--- config.mk ---
export PLATFORM = ihp-sg13g2
export DESIGN_NAME = mem_arbiter
export DESIGN_NICKNAME = d
export VERILOG_FILES = /design/src/rtl/mem_arbiter.sv
export SDC_FILE = /design/constraint.sdc
export NUM_CORES = 1
export LEC_CHECK = 0
export ABC_CLOCK_PERIOD_IN_PS = 900
export BUFFER_PORTS_ARGS = -buffer_cell sg13g2_buf_1
export CAP_MARGIN = 0
export CORE_AREA = 18 18 175 139
export CTS_CLUSTER_DIAMETER = 40
export DETAILED_ROUTE_END_ITERATION = 16
export DIE_AREA = 0 0 193 157
export PLACE_DENSITY_LB_ADDON = 0.2
export SYNTH_ARGS = -nofsm -noshare
export SYNTH_HDL_FRONTEND = slang
export SYNTH_SLANG_ARGS = --single-unit
--- constraint.sdc ---
create_clock -name clk -period 0.9 [get_ports clk]
set_input_delay 0.18 -clock clk [delete_from_list [all_inputs] [get_ports clk]]
set_output_delay 0.18 -clock clk [all_outputs]
set_load 0.005 [all_outputs]
--- src/rtl/mem_arbiter.sv ---
// mem_arbiter: two-port (instruction fetch / data) arbiter in front of a
// single shared memory with a fixed read latency. One transaction in flight.
//
// Ports
//   clk, rst_n                   clock, asynchronous active-low reset
//   if_req/if_addr               fetch request and word address
//   if_gnt/if_rvalid/if_rdata    fetch grant (1 cycle), completion, read data
//   d_req/d_we/d_addr/d_wdata    data request, 1=store, address, store data
//   d_gnt/d_rvalid/d_rdata       data grant (1 cycle), completion, load data
//   mem_en/mem_we/mem_addr/mem_wdata  shared-memory access strobe and payload
//   mem_rdata                    memory read data, valid MEM_LAT cycles after mem_en
//   busy                         high whenever the FSM is not idle
//
// Configuration
//   ARB_ROUND_ROBIN_EN  defined: ties alternate, the port not granted last wins.
//                       undefined: the data port wins every tie.
//   In both modes a port that has lost 8 consecutive arbitrations wins next.
module mem_arbiter #(
  parameter int unsigned MEM_LAT = 2,
  parameter int unsigned AW      = 32
) (
  input  logic          clk,
  input  logic          rst_n,
  input  logic          if_req,
  input  logic [AW-1:0] if_addr,
  output logic          if_gnt,
  output logic          if_rvalid,
  output logic [31:0]   if_rdata,
  input  logic          d_req,
  input  logic          d_we,
  input  logic [AW-1:0] d_addr,
  input  logic [31:0]   d_wdata,
  output logic          d_gnt,
  output logic          d_rvalid,
  output logic [31:0]   d_rdata,
  output logic          mem_en,
  output logic          mem_we,
  output logic [AW-1:0] mem_addr,
  output logic [31:0]   mem_wdata,
  input  logic [31:0]   mem_rdata,
  output logic          busy
);

  localparam int unsigned DW = 32;
  localparam int unsigned CW = 4;
  localparam logic [CW-1:0] WAIT_INIT = CW'((MEM_LAT >= 2) ? (MEM_LAT - 2) : 0);
  localparam logic [CW-1:0] STARVE    = CW'(8);
  localparam logic [CW-1:0] CNT_ONE   = CW'(1);
  localparam logic [CW-1:0] CNT_MAX   = CW'(15);
  localparam bit            SKIP_WAIT = (MEM_LAT <= 1);

  typedef enum logic [1:0] {S_IDLE, S_GRANT, S_WAIT, S_RESP} state_e;

  state_e          state_q, state_d;
  logic [CW-1:0]   cnt_q, cnt_d;
  logic [CW-1:0]   loss_i_q, loss_i_d;
  logic [CW-1:0]   loss_d_q, loss_d_d;
  logic            win_d_q, win_d_d;     // 1: data port owns the transaction
  logic            we_q, we_d;
  logic [AW-1:0]   addr_q, addr_d;
  logic [DW-1:0]   wdata_q, wdata_d;
`ifdef ARB_ROUND_ROBIN_EN
  logic            last_d_q, last_d_d;   // 1: data port won the last arbitration
`endif
  logic            pick_d;

  logic            if_gnt_q, if_gnt_d, d_gnt_q, d_gnt_d;
  logic            if_rvalid_q, if_rvalid_d, d_rvalid_q, d_rvalid_d;
  logic            mem_en_q, mem_en_d, mem_we_q, mem_we_d;
  logic [AW-1:0]   mem_addr_q, mem_addr_d;
  logic [DW-1:0]   mem_wdata_q, mem_wdata_d;
  logic            busy_q, busy_d;

  // Arbitration winner: starvation guard first, then tie policy
  always_comb begin
    pick_d = d_req;
    if (if_req && d_req) begin
      if (loss_i_q >= STARVE) begin
        pick_d = 1'b0;
      end else if (loss_d_q >= STARVE) begin
        pick_d = 1'b1;
      end else begin
`ifdef ARB_ROUND_ROBIN_EN
        pick_d = ~last_d_q;
`else
        pick_d = 1'b1;
`endif
      end
    end
  end

  // State register and all flops
  always_ff @(posedge clk or negedge rst_n) begin
    if (!rst_n) begin
      state_q     <= S_IDLE;
      cnt_q       <= '0;
      loss_i_q    <= '0;
      loss_d_q    <= '0;
      win_d_q     <= 1'b0;
      we_q        <= 1'b0;
      addr_q      <= '0;
      wdata_q     <= '0;
`ifdef ARB_ROUND_ROBIN_EN
      last_d_q    <= 1'b0;
`endif
      if_gnt_q    <= 1'b0;
      d_gnt_q     <= 1'b0;
      if_rvalid_q <= 1'b0;
      d_rvalid_q  <= 1'b0;
      mem_en_q    <= 1'b0;
      mem_we_q    <= 1'b0;
      mem_addr_q  <= '0;
      mem_wdata_q <= '0;
      busy_q      <= 1'b0;
    end else begin
      state_q     <= state_d;
      cnt_q       <= cnt_d;
      loss_i_q    <= loss_i_d;
      loss_d_q    <= loss_d_d;
      win_d_q     <= win_d_d;
      we_q        <= we_d;
      addr_q      <= addr_d;
      wdata_q     <= wdata_d;
`ifdef ARB_ROUND_ROBIN_EN
      last_d_q    <= last_d_d;
`endif
      if_gnt_q    <= if_gnt_d;
      d_gnt_q     <= d_gnt_d;
      if_rvalid_q <= if_rvalid_d;
      d_rvalid_q  <= d_rvalid_d;
      mem_en_q    <= mem_en_d;
      mem_we_q    <= mem_we_d;
      mem_addr_q  <= mem_addr_d;
      mem_wdata_q <= mem_wdata_d;
      busy_q      <= busy_d;
    end
  end

  // Next state, request capture and loss bookkeeping
  always_comb begin
    state_d  = state_q;
    cnt_d    = cnt_q;
    loss_i_d = loss_i_q;
    loss_d_d = loss_d_q;
    win_d_d  = win_d_q;
    we_d     = we_q;
    addr_d   = addr_q;
    wdata_d  = wdata_q;
`ifdef ARB_ROUND_ROBIN_EN
    last_d_d = last_d_q;
`endif
    unique case (state_q)
      S_IDLE: begin
        if (if_req || d_req) begin
          state_d = S_GRANT;
          win_d_d = pick_d;
          we_d    = pick_d & d_we;
          addr_d  = pick_d ? d_addr : if_addr;
          wdata_d = pick_d ? d_wdata : '0;
`ifdef ARB_ROUND_ROBIN_EN
          last_d_d = pick_d;
`endif
          // Winner's loss count clears; a requesting loser counts up (saturating)
          if (pick_d) begin
            loss_d_d = '0;
            if (if_req && (loss_i_q != CNT_MAX)) loss_i_d = loss_i_q + CNT_ONE;
          end else begin
            loss_i_d = '0;
            if (d_req && (loss_d_q != CNT_MAX)) loss_d_d = loss_d_q + CNT_ONE;
          end
        end
      end
      S_GRANT: begin
        state_d = SKIP_WAIT ? S_RESP : S_WAIT;
        cnt_d   = WAIT_INIT;
      end
      S_WAIT: begin
        if (cnt_q == '0) state_d = S_RESP;
        else             cnt_d   = cnt_q - CNT_ONE;
      end
      S_RESP:  state_d = S_IDLE;
      default: state_d = S_IDLE;
    endcase
  end

  // Registered outputs decoded from the state being entered
  always_comb begin
    if_gnt_d    = 1'b0;
    d_gnt_d     = 1'b0;
    if_rvalid_d = 1'b0;
    d_rvalid_d  = 1'b0;
    mem_en_d    = 1'b0;
    mem_we_d    = 1'b0;
    mem_addr_d  = '0;
    mem_wdata_d = '0;
    busy_d      = (state_d != S_IDLE);
    case (state_d)
      S_GRANT: begin
        if_gnt_d    = ~win_d_d;
        d_gnt_d     = win_d_d;
        mem_en_d    = 1'b1;
        mem_we_d    = we_d;
        mem_addr_d  = addr_d;
        mem_wdata_d = wdata_d;
      end
      S_RESP: begin
        if_rvalid_d = ~win_d_d;
        d_rvalid_d  = win_d_d;
      end
      default: ;
    endcase
  end

  assign if_gnt    = if_gnt_q;
  assign d_gnt     = d_gnt_q;
  assign if_rvalid = if_rvalid_q;
  assign d_rvalid  = d_rvalid_q;
  assign mem_en    = mem_en_q;
  assign mem_we    = mem_we_q;
  assign mem_addr  = mem_addr_q;
  assign mem_wdata = mem_wdata_q;
  assign busy      = busy_q;

  // Read data is only valid in the response cycle, so it passes straight
  // through, gated by the registered completion strobe (stores return 0).
  assign if_rdata = if_rvalid_q ? mem_rdata : '0;
  assign d_rdata  = (d_rvalid_q && !we_q) ? mem_rdata : '0;

endmodule

# Yosys cells after proc, flatten, opt, wreduce, memory -nomap -nowiden
# Index checks and enable logic that the tools add are counted.
# totals
register_bits	147
elab_cells	69
output_inout_bits	135
# op_classes
bitwise	2
muxes	29
n_addsub	2
reduce_logical	11
order_cmp	1
eq_ne	8
# ops
operator	count
32-bit 2-to-1 mux	10
1-bit 2-to-1 mux	12
4-bit 2-to-1 mux	3
2-bit one-hot mux with 4 select lines	1
4-bit one-hot mux with 2 select lines	1
2-bit == test (second input constant)	3
4-bit by 1-bit adder with 4-bit output (second input constant)	1
2-bit by 1-bit == test with 1-bit output (second input constant)	2
4-bit greater-or-equal comparator (second input constant)	1
4-bit zero test	1
2-bit 2-to-1 mux	2
4-bit inequality test (second input constant)	1
2-bit nonzero test	2
4-bit by 1-bit subtractor with 4-bit output (second input constant)	1
1-bit logical AND	3
3-bit AND reduction	1
2-bit zero test	1
2-bit by 1-bit inequality test with 1-bit output (second input constant)	1
2-bit inequality test (second input constant)	1
2-bit AND reduction	1
1-bit AND	1
1-bit zero test	1
1-bit logical OR	1
1-bit NOT	1

# Depth between registers and ports, before layout
# Gate-level depths: netlist of run 1.
# logic_depth
ltp_word	7
mapped_depth	5
ltp_nobuf	4

# Worst setup path after synthesis of run 1
# Ideal clock, no wire load.
# synth_timing
path_kind	reg2reg
from	register loss_i_q[3]
to	register mem_addr_q[10], in the netlist mem_addr[10]
slack_ns	0.063
path_stages_with_launch	6
path_buffers	2
period_less_slack_ns	0.837
setup_ns	0.126
arrival_ns	0.710
path_cell_list	dfrbpq_1 > and2_1 > buf_1 > buf_1 > o21ai_1 > a21oi_1
# synth_via
elab_chain_len	7
# synth_rtl
element	line	source
start, declared	56	logic [CW-1:0] loss_i_q, loss_i_d;
start signal, assigned	118	loss_i_q <= loss_i_d;
4-bit greater-or-equal comparator	78	if (loss_i_q >= STARVE) begin
1-bit 2-to-1 mux	78	
1-bit 2-to-1 mux	77	if (if_req && d_req) begin
32-bit 2-to-1 mux	158	addr_d = pick_d ? d_addr : if_addr;
32-bit 2-to-1 mux	154	if (if_req || d_req) begin
32-bit 2-to-1 mux	152	unique case (state_q)
32-bit 2-to-1 mux	197	case (state_d)
via mem_addr_d[10]	70	logic [AW-1:0] mem_addr_q, mem_addr_d;
end signal, assigned	133	mem_addr_q <= mem_addr_d;
end, declared	70	
# The timed path passes the listed nets, and every way through them passes these cells.
# A chain may end at the register's enable or synchronous reset.

# Final worst setup path of run 1
# layout_timing
from	register d_rvalid_q, in the netlist d_rvalid
to	output d_rdata[4]
# layout_via
elab_chain_len	2
# layout_rtl
element	line	source
start, declared	68	logic if_rvalid_q, if_rvalid_d, d_rvalid_q, d_rvalid_d;
start signal, assigned	130	d_rvalid_q <= d_rvalid_d;
1-bit logical AND	227	assign d_rdata = (d_rvalid_q && !we_q) ? mem_rdata : '0;
32-bit 2-to-1 mux	227	
end, declared	35	output logic [31:0] d_rdata,
# Every way passes these cells.

==> results of run 1 <==
==> how the worst min path moves through the flow <==
stage | start | slack [ns] | cells past startpoint | to
floorplan | d_wdata[0] | 0.27 | 1 | mem_wdata[0]$_DFF_PN0_
global placement | we_q$_DFF_PN0_ | 0.29 | 2 | we_q$_DFF_PN0_
detailed placement | we_q$_DFF_PN0_ | 0.29 | 2 | we_q$_DFF_PN0_
CTS | d_wdata[19] | 0.0008 | 2 | mem_wdata[19]$_DFF_PN0_
global route | d_wdata[11] | 0.003 | 2 | mem_wdata[11]$_DFF_PN0_
finish | d_wdata[15] | 0.03 | 2 | mem_wdata[15]$_DFF_PN0_
==> layout make-up <==
type                    count  area (sq um)
inverters                   6          45.4
clock inverters            13          70.8
multi-input cells         253          2350
fillers                   998          7740
repair buffers            359          3310
flip-flops and latches     83          4070
clock buffers              17           749
==> registers in the layout (all words and copies together), names as in the netlist, 2 cells and up <==
name and cells:
mem_addr 32, mem_wdata 32, cnt_q 4, loss_i_q 4, state_q 2
==> power by group <==
| part | switching, W | internal (W) |
|---|---|---|
| registers | 0.000221 | 0.00613 |
| clock network | 0.00121 | 0.00270 |
| logic | 0.00171 | 0.00215 |
| total | 0.00314 | 0.0110 |
==> Yosys cell counts, drive strengths merged <==
master,count
nand3b,3
buf,31
and3,1
xor2,1
a21o,3
nand3,43
a21oi,34
nand2b,5
and4,1
nand2,6
o21ai,38
nand4,3
nor3,1
or2,2
and2,98
nor2b,5
nor2,6
or4,1
inv,6
dfrbpq,83
nor4,2
==> kinds of logic (layout without fill, tap and decap cells) <==
| family | count (synthesis) | in the layout | synth area share |
|---|---|---|---|
| and+or+nand+nor | 177 | 177 | 0.242 |
| DFF | 83 | 83 | 0.605 |
| AOI/OAI and AO/OA | 75 | 75 | 0.103 |
| buffers and inverters | 37 | 395 | 0.0483 |
| xor gates and xnor gates | 1 | 1 | 0.00216 |
==> worst max-delay path, stage by stage, from the launching register on <==
cell and delay [ns]:
dfrbpq_1 0.18, nor2b_2 0.12, buf_8 0.11, buf_2 0.09, and2_1 0.09, buf_2 0.08
==> timing repair <==
item,4_1_cts,5_1_grt
pin swaps,5,8
setup endpoints to repair,75,113
gates resized for setup,38,61
setup buffers,3,3
hold buffers,0,3
hold endpoints to repair,0,3
==> stage by stage <==
stage                     cell area (sq um)  power [W]  setup TNS, ns  worst slack (ns)
after global routing                  10600     0.0148         -12.70            -0.269
after detailed placement               9300    0.00960          -4.12           -0.0981
after CTS                             10300     0.0137         -12.32            -0.236
after floorplan                        6720    0.00781              0            0.0635
after global placement                 9300    0.00956          -3.62            -0.107
final                                 10600     0.0141          -9.93            -0.229
==> per-layer routing <==
| metal | vias up | routed length, um | GRT usage |
|---|---|---|---|
| Metal5 | - | 0 | 0 |
| Metal4 | 0 | 320 | 0.000597 |
| Metal3 | 60 | 8940 | 0.140 |
| Metal2 | 1771 | 11800 | 0.230 |
| Metal1 | 2023 | - | - |
==> impl_metrics.csv, run 1 <==
group,metric,value,unit
clock_tree,root_buffer,"buf_8",
sta,holdWs,0.0274,ns
yosys,ys_warn_count,1,
route,drc,0,
worst_setup_path,r2r_cells,6,
global_routing,grt_pass1_vias,4001,
route,via_per_inst,5.27,
yosys,yosys.area.top_type,"dfrbpq_1",
global_routing,grt_pass1_wl,30200,um
place,place_inst,693,
power_and_ir_drop,p_leak,569,nW
die,die_area,30300,sq um
place,port_buffers,267,
sta,rsz0062_at_grt,"yes",
yosys,synth_cell_type_count,27,
yosys,ys_seq_elements,83,
global_routing,antenna_found_initial,0,
die,initial_core_util,0.367,
sta,fin_crit,1.13,ns
die,io_pins,268,
clock_tree,htreeDepth,4,
worst_setup_path,worstSetupPathType,"reg2out",
global_routing,grt_usage,0.0900,
clock_tree,clockBufferDepth,2,
worst_setup_path,crit_start,"d_rvalid$_DFF_PN0_",
sta,drv_fanout,1,
clock_tree,clock-sinks,83,
status,violations,"fanout limit, setup timing",
place,gp_congestion,0.531,
layout,instances_no_fill,731,
worst_setup_path,cp_data_required_time,0.72,ns
worst_setup_path,reg2reg_slack,0.06,ns
global_routing,grt-ovfl-total,0,
route,wl_per_cell,28.7,um
die,die_y,157,um
status,status,"finished, violations left",
layout,post-route-util,0.578,
yosys,seq_area_frac_synth,0.605,
yosys,yosys.area.top_type_share,0.605,
yosys,synth_area,6720,sq um
clock_tree,tritoncts,"built",
worst_setup_path,r2r_start,"state_q[0]$_DFF_PN0_",
die,coreArea,18300,sq um
worst_setup_path,critPathMaxFanout,8,
layout,fin_nets,853,
yosys,ys_top_cells_by_area,"dfrbpq_1, and2_1, nand3_1",
layout,layout_common_cells,"buf_1, and2_1, dfrbpq_1, buf_2, nand3_1",
sta,drv_slew,0,
worst_setup_path,cp-end-kind,"output port",
power_and_ir_drop,powerDensity,1330,nW/um^2
route,dr.pass1.iters,4,
layout,antennaDiodeCount,0,
power_and_ir_drop,ir_worst_vdd,10.3,mV
worst_setup_path,startpoint_type,"flip-flop",
layout,final_common_cell,"buf_1",
layout,drive_gt1_frac,0.183,
route,antenna_left,0,
worst_setup_path,cp.arrival,0.95,ns
sta,period_share,1.25,
route,vias,3854,
sta,setup_viol,64,
sta,finalHoldViolCount,0,
sta,relSlewSlack,0.915,
global_routing,grt_max_degree,17,
sta,fmax,886,MHz
clock_tree,cts_buffers,17,
die,die_w,193,um
die,taps,0,
worst_setup_path,rr_endpoint,"mem_wdata[1]$_DFF_PN0_",
layout,syn_to_final_growth,57.6,%
yosys,synth_nets,506,
sta,worst_pin_slew,0.214,ns
route,drt-total-wl,21000,um
place,hpwl,17200,um
yosys,avgSynthCellArea,18.0,sq um
clock_tree,clock_latency,0.29,ns
min_path,hold_path.class,"in2reg",
clock_tree,clk_pin_slew_worst_paths,0.03,ns
route,drt_iter0_drc,179,
job,maxCapViolCount,0,
yosys,syn_inst,373,
sta,final.setup.worst_slack,-0.229,ns
sta,fin_skew,0.00856,ns
die,rows,31,
worst_setup_path,worstSetupEndpoint,"d_rdata[4]",
Power figures use the tool's default switching activity.
==> inputs of run 2 (changes only) <==
--- a/config.mk
+++ b/config.mk
@@ -8,10 +8,10 @@
 export ABC_CLOCK_PERIOD_IN_PS = 900
 export BUFFER_PORTS_ARGS = -buffer_cell sg13g2_buf_1
 export CAP_MARGIN = 0
-export CORE_AREA = 18 18 175 139
+export CORE_AREA = 20 20 177 141
 export CTS_CLUSTER_DIAMETER = 40
 export DETAILED_ROUTE_END_ITERATION = 16
-export DIE_AREA = 0 0 193 157
+export DIE_AREA = 0 0 197 161
 export PLACE_DENSITY_LB_ADDON = 0.2
 export SYNTH_ARGS = -nofsm -noshare
 export SYNTH_HDL_FRONTEND = slang
==> impl_metrics.csv, run 2 (synthesis results as in run 1) <==
group,metric,value,unit
die,die_y,161,um
layout,n_fill_cell,962,
sta,drv_fanout,1,
layout,drive_gt1_frac,0.196,
layout,multi_input_area,2340,sq um
die,taps,0,
worst_setup_path,r2r_start,"state_q[0]$_DFF_PN0_",
sta,fin_setup_tns,-11.49,ns
clock_tree,tritoncts,"built",
power_and_ir_drop,clkPwrFrac,0.272,
route,route.metal4.wl,349,um
min_path,hold_path_depth,2,
layout,layout_common_cells,"buf_1, and2_1, buf_2, dfrbpq_1, nand3_1",
layout,fin_nets,863,
die,die_area,31700,sq um
route,via_per_inst,5.38,
die,rows,31,
die,io_pins,268,
global_routing,grt_max_degree,17,
sta,setup_viol,65,
job,maxCapViolCount,0,
sta,holdWs,0.0295,ns
status,status,"finished, violations left",
place,hpwl,18100,um
route,drt_iter0_drc,146,
clock_tree,clock_latency,0.29,ns
layout,antennaDiodeCount,0,
global_routing,grt_pass1_vias,4104,
global_routing,grt_pass1_wl,32200,um
place,gp_congestion,0.599,
route,route.metal3.wl,9360,um
sta,fmax,843,MHz
route,dr.pass1.iters,4,
clock_tree,htreeDepth,4,
worst_setup_path,cp-end-kind,"output port",
global_routing,grt-ovfl-total,0,
worst_setup_path,worstSetupPathType,"reg2out",
sta,fin_skew,0.00784,ns
worst_setup_path,reg2reg_slack,0.05,ns
route,drc,0,
power_and_ir_drop,pwr-share-comb,0.289,
sta,period_share,1.32,
power_and_ir_drop,ir_worst_vdd,26.2,mV
clock_tree,clk_pin_slew_worst_paths,0.03,ns
sta,final.setup.worst_slack,-0.286,ns
power_and_ir_drop,p_sw_frac,0.225,
power_and_ir_drop,power_switching,0.00325,W
sta,relSlewSlack,0.924,
clock_tree,clock-sinks,83,
sta,fin_crit,1.19,ns
clock_tree,clockBufferDepth,2,
worst_setup_path,critPathMaxFanout,5,
min_path,hold_path.class,"in2reg",
power_and_ir_drop,totalPowerFinal,0.0144,W
power_and_ir_drop,p_int,0.0112,W
worst_setup_path,r2r_cells,6,
worst_setup_path,crit_start,"d_rvalid$_DFF_PN0_",
status,violations,"fanout limit, setup timing",
worst_setup_path,cp_data_required_time,0.72,ns
sta,drv_slew,0,
sta,worst_pin_slew,0.189,ns
clock_tree,root_buffer,"buf_8",
route,vias,3988,
layout,post-route-util,0.590,
die,coreArea,18300,sq um
worst_setup_path,worstSetupEndpoint,"d_rdata[31]",
sta,rsz0062_at_grt,"yes",
layout,syn_to_final_growth,60.9,%
route,antenna_left,0,
layout,final_common_cell,"buf_1",
route,wl_per_cell,30.4,um
global_routing,grt_usage,0.0927,
die,initial_core_util,0.367,
sta,finalHoldViolCount,0,
worst_setup_path,cp.arrival,1.01,ns
clock_tree,cts_buffers,17,
worst_setup_path,startpoint_type,"flip-flop",
global_routing,antenna_found_initial,0,
route,wl_metal2,12800,um
layout,regArea,4070,sq um
route,drt-total-wl,22500,um
power_and_ir_drop,p_seq_frac,0.439,
power_and_ir_drop,powerDensity,1340,nW/um^2
worst_setup_path,rr_endpoint,"mem_wdata[24]$_DFF_PN0_",
die,die_w,197,um
power_and_ir_drop,p_leak,564,nW
place,port_buffers,267,
-- run 2: cell count changes in the layout (fill, tap and decap cells not counted), sizes merged --
| cell | delta |
|---|---|
| buf | +6 |
| dlygate4sd3 | +4 |
-- run 2: worst max-delay path, cell delays in order (launching register included) --
cell	delay, ns
dfrbpq_1	0.18
nor2b_2	0.16
buf_8	0.11
buf_8	0.07
and2_1	0.10
buf_2	0.09
-- run 2: cell type report --
type,instances,share of cell area
Sequential cell,83,0.376
Timing Repair Buffer,369,0.328
Multi-Input combinational cell,253,0.216
Clock buffer,17,0.0693
Clock inverter,13,0.00654
Inverter,6,0.00352
-- run 2: routing by layer --
layer / vias up / share of wire / GRT usage
Metal1: 2040 / - / -
Metal2: 1875 / 0.57 / 0.242
Metal3: 71 / 0.42 / 0.140
Metal4: 2 / 0.015 / 0.00155
Metal5: - / 0.000044 / 0
-- run 2: repair_timing --
action                                 CTS  global route
gates resized for setup                 89            28
hold buffers                             1             6
setup endpoints to repair               65           114
gates cloned                             0             0
setup buffers                            8             5
endpoints found under the hold margin    1             6
pin swaps                               23             1
-- run 2: power groups by stage --
stage | Combinational [W] | Sequential, W | Clock [W]
after CTS | 0.00367 | 0.00635 | 0.00400
after detailed placement | 0.00309 | 0.00639 | 0
after global placement | 0.00305 | 0.00637 | 0
after global routing | 0.00451 | 0.00640 | 0.00416
after floorplan | 0.00145 | 0.00636 | 0
final | 0.00417 | 0.00635 | 0.00393
-- run 2: how the worst min path moves through the flow --
stage,to,from
6_report,mem_wdata[21]$_DFF_PN0_,d_wdata[21]
5_1_grt,mem_wdata[23]$_DFF_PN0_,d_wdata[23]
4_1_cts,mem_wdata[4]$_DFF_PN0_,d_wdata[4]
3_5_place_dp,cnt_q[3]$_DFFE_PN0P_,cnt_q[3]$_DFFE_PN0P_
3_3_place_gp,we_q$_DFF_PN0_,we_q$_DFF_PN0_
2_1_floorplan,mem_wdata[0]$_DFF_PN0_,d_wdata[0]
-- run 2: stage by stage --
| stage | instance area, sq um | cells | setup WS (ns) |
|---|---|---|---|
| after floorplan | 6720 | 373 | 0.0635 |
| after global placement | 9240 | 693 | -0.0277 |
| after detailed placement | 9250 | 694 | -0.124 |
| after CTS | 10500 | 733 | -0.247 |
| after global routing | 10800 | 741 | -0.344 |
| final | 10800 | 741 | -0.286 |
==> inputs of run 3 (changes only) <==
--- a/config.mk
+++ b/config.mk
@@ -12,6 +12,7 @@
 export CTS_CLUSTER_DIAMETER = 40
 export DETAILED_ROUTE_END_ITERATION = 16
 export DIE_AREA = 0 0 197 161
+export HOLD_SLACK_MARGIN = 0.05
 export PLACE_DENSITY_LB_ADDON = 0.2
 export SYNTH_ARGS = -nofsm -noshare
 export SYNTH_HDL_FRONTEND = slang
==> impl_metrics.csv, run 3 (synthesis results as in run 1) <==
group,metric,value,unit
status,status,"finished, violations left",
status,violations,"fanout limit, setup timing",
global_routing,antenna_found_initial,0,
worst_setup_path,critPathMaxFanout,5,
worst_setup_path,worstSetupPathType,"reg2out",
die,die_y,161,um
min_path,hold_path.class,"in2reg",
route,dr.pass1.iters,4,
worst_setup_path,cp.arrival,1.02,ns
clock_tree,clock-sinks,83,
route,vias,4221,
power_and_ir_drop,p_leak,540,nW
sta,fin_setup_tns,-11.74,ns
power_and_ir_drop,powerDensity,1280,nW/um^2
global_routing,grt_max_degree,17,
die,die_area,31700,sq um
sta,drv_slew,0,
place,hpwl,18100,um
min_path,hold_path_depth,3,
clock_tree,clock_latency,0.30,ns
sta,setup_viol,65,
route,antenna_left,0,
layout,fin_nets,901,
global_routing,grt_pass1_vias,4344,
route,wl_per_cell,31.0,um
worst_setup_path,cp_data_required_time,0.72,ns
worst_setup_path,cp-end-kind,"output port",
clock_tree,htreeDepth,4,
sta,relSlewSlack,0.922,
layout,final_common_cell,"buf_1",
route,via_per_inst,5.42,
sta,fin_skew,0.00943,ns
power_and_ir_drop,totalPowerFinal,0.0146,W
job,maxCapViolCount,0,
layout,drive_gt1_frac,0.185,
route,drt-total-wl,24200,um
power_and_ir_drop,ir_worst_vdd,27.0,mV
die,taps,0,
global_routing,grt_pass1_wl,34800,um
die,io_pins,268,
die,rows,31,
clock_tree,cts_buffers,17,
clock_tree,root_buffer,"buf_8",
global_routing,grt-ovfl-total,0,
sta,drv_fanout,1,
clock_tree,tritoncts,"built",
die,initial_core_util,0.367,
layout,syn_to_final_growth,70.1,%
clock_tree,clk_pin_slew_worst_paths,0.03,ns
route,drc,0,
place,pre_cts_slack,-0.124,ns
layout,layout_common_cells,"buf_1, and2_1, buf_2, dfrbpq_1, dlygate4sd3_1",
die,coreArea,18300,sq um
sta,final.setup.worst_slack,-0.297,ns
place,port_buffers,267,
sta,worst_pin_slew,0.196,ns
sta,finalHoldViolCount,0,
route,drt_iter0_drc,221,
global_routing,grt_usage,0.100,
sta,fin_crit,1.20,ns
worst_setup_path,startpoint_type,"flip-flop",
layout,antennaDiodeCount,0,
place,gp_congestion,0.599,
worst_setup_path,r2r_cells,6,
sta,fmax,835,MHz
clock_tree,clockBufferDepth,2,
die,die_w,197,um
sta,rsz0062_at_grt,"yes",
layout,n_fill_cell,913,
sta,period_share,1.33,
## run 3: cell count changes in the layout (fill, tap and decap cells not counted), sizes merged
| cell | previous run | this run |
|---|---|---|
| dlygate4sd3 | 7 | 45 |
## run 3: path summary, 6_finish.rpt
path | start | end | slack [ns]
worst max-delay path | d_rvalid$_DFF_PN0_ | d_rdata[31] | -0.30
worst min-delay path | d_addr[1] | mem_addr[1]$_DFF_PN0_ | 0.06
worst max register to register | state_q[0]$_DFF_PN0_ | mem_wdata[29]$_DFF_PN0_ | 0.05
worst min register to register | cnt_q[3]$_DFFE_PN0P_ | cnt_q[3]$_DFFE_PN0P_ | 0.31
max in group asynchronous | rst_n | mem_addr[3]$_DFF_PN0_ | 0.19
min in group asynchronous | rst_n | mem_wdata[24]$_DFF_PN0_ | 0.28
## run 3: worst max-delay path, cell delays in order, from the launching register on
cell and delay, ns:
dfrbpq_1 0.19, nor2b_2 0.16, buf_8 0.11, buf_8 0.07
and2_1 0.10, buf_2 0.09
## run 3: through the flow
step                 util  cell area, sq um  std cells  hold slack [ns]
finish              0.624             11400        779           0.0594
floorplan               -              6720        373            0.267
detailed placement  0.505              9250        694            0.305
CTS                 0.610             11200        777           0.0501
global placement    0.504              9240        693            0.290
global route        0.624             11400        779           0.0556
## run 3: per-layer routing
metal / GRT usage / up-vias / routed length, um
Metal1: - / 2116 / -
Metal3: 0.143 / 101 / 9630
Metal5: 0 / - / 0
Metal4: 0.000703 / 0 / 400
Metal2: 0.272 / 2004 / 14100
## run 3: where the power goes
part	switching (W)	internal, W
Combinational	0.00184	0.00245
Clock	0.00125	0.00270
Sequential	0.000225	0.00613
Total	0.00331	0.0113
## run 3: what timing repair did
item                       in CTS  in global routing
hold endpoints to repair       40                  0
hold buffers                   45                  0
gates resized for setup        89                 27
setup buffers                   8                  5
setup endpoints to repair      65                113
pin swaps                      23                  1
## run 3: cell type report
class	count	area, sq um	area share
Clock buffer	17	749	0.0655
Clock inverter	13	70.8	0.00619
Inverter	6	38.1	0.00333
Multi-Input combinational cell	253	2340	0.204
Sequential cell	83	4070	0.356
Timing Repair Buffer	407	4170	0.365
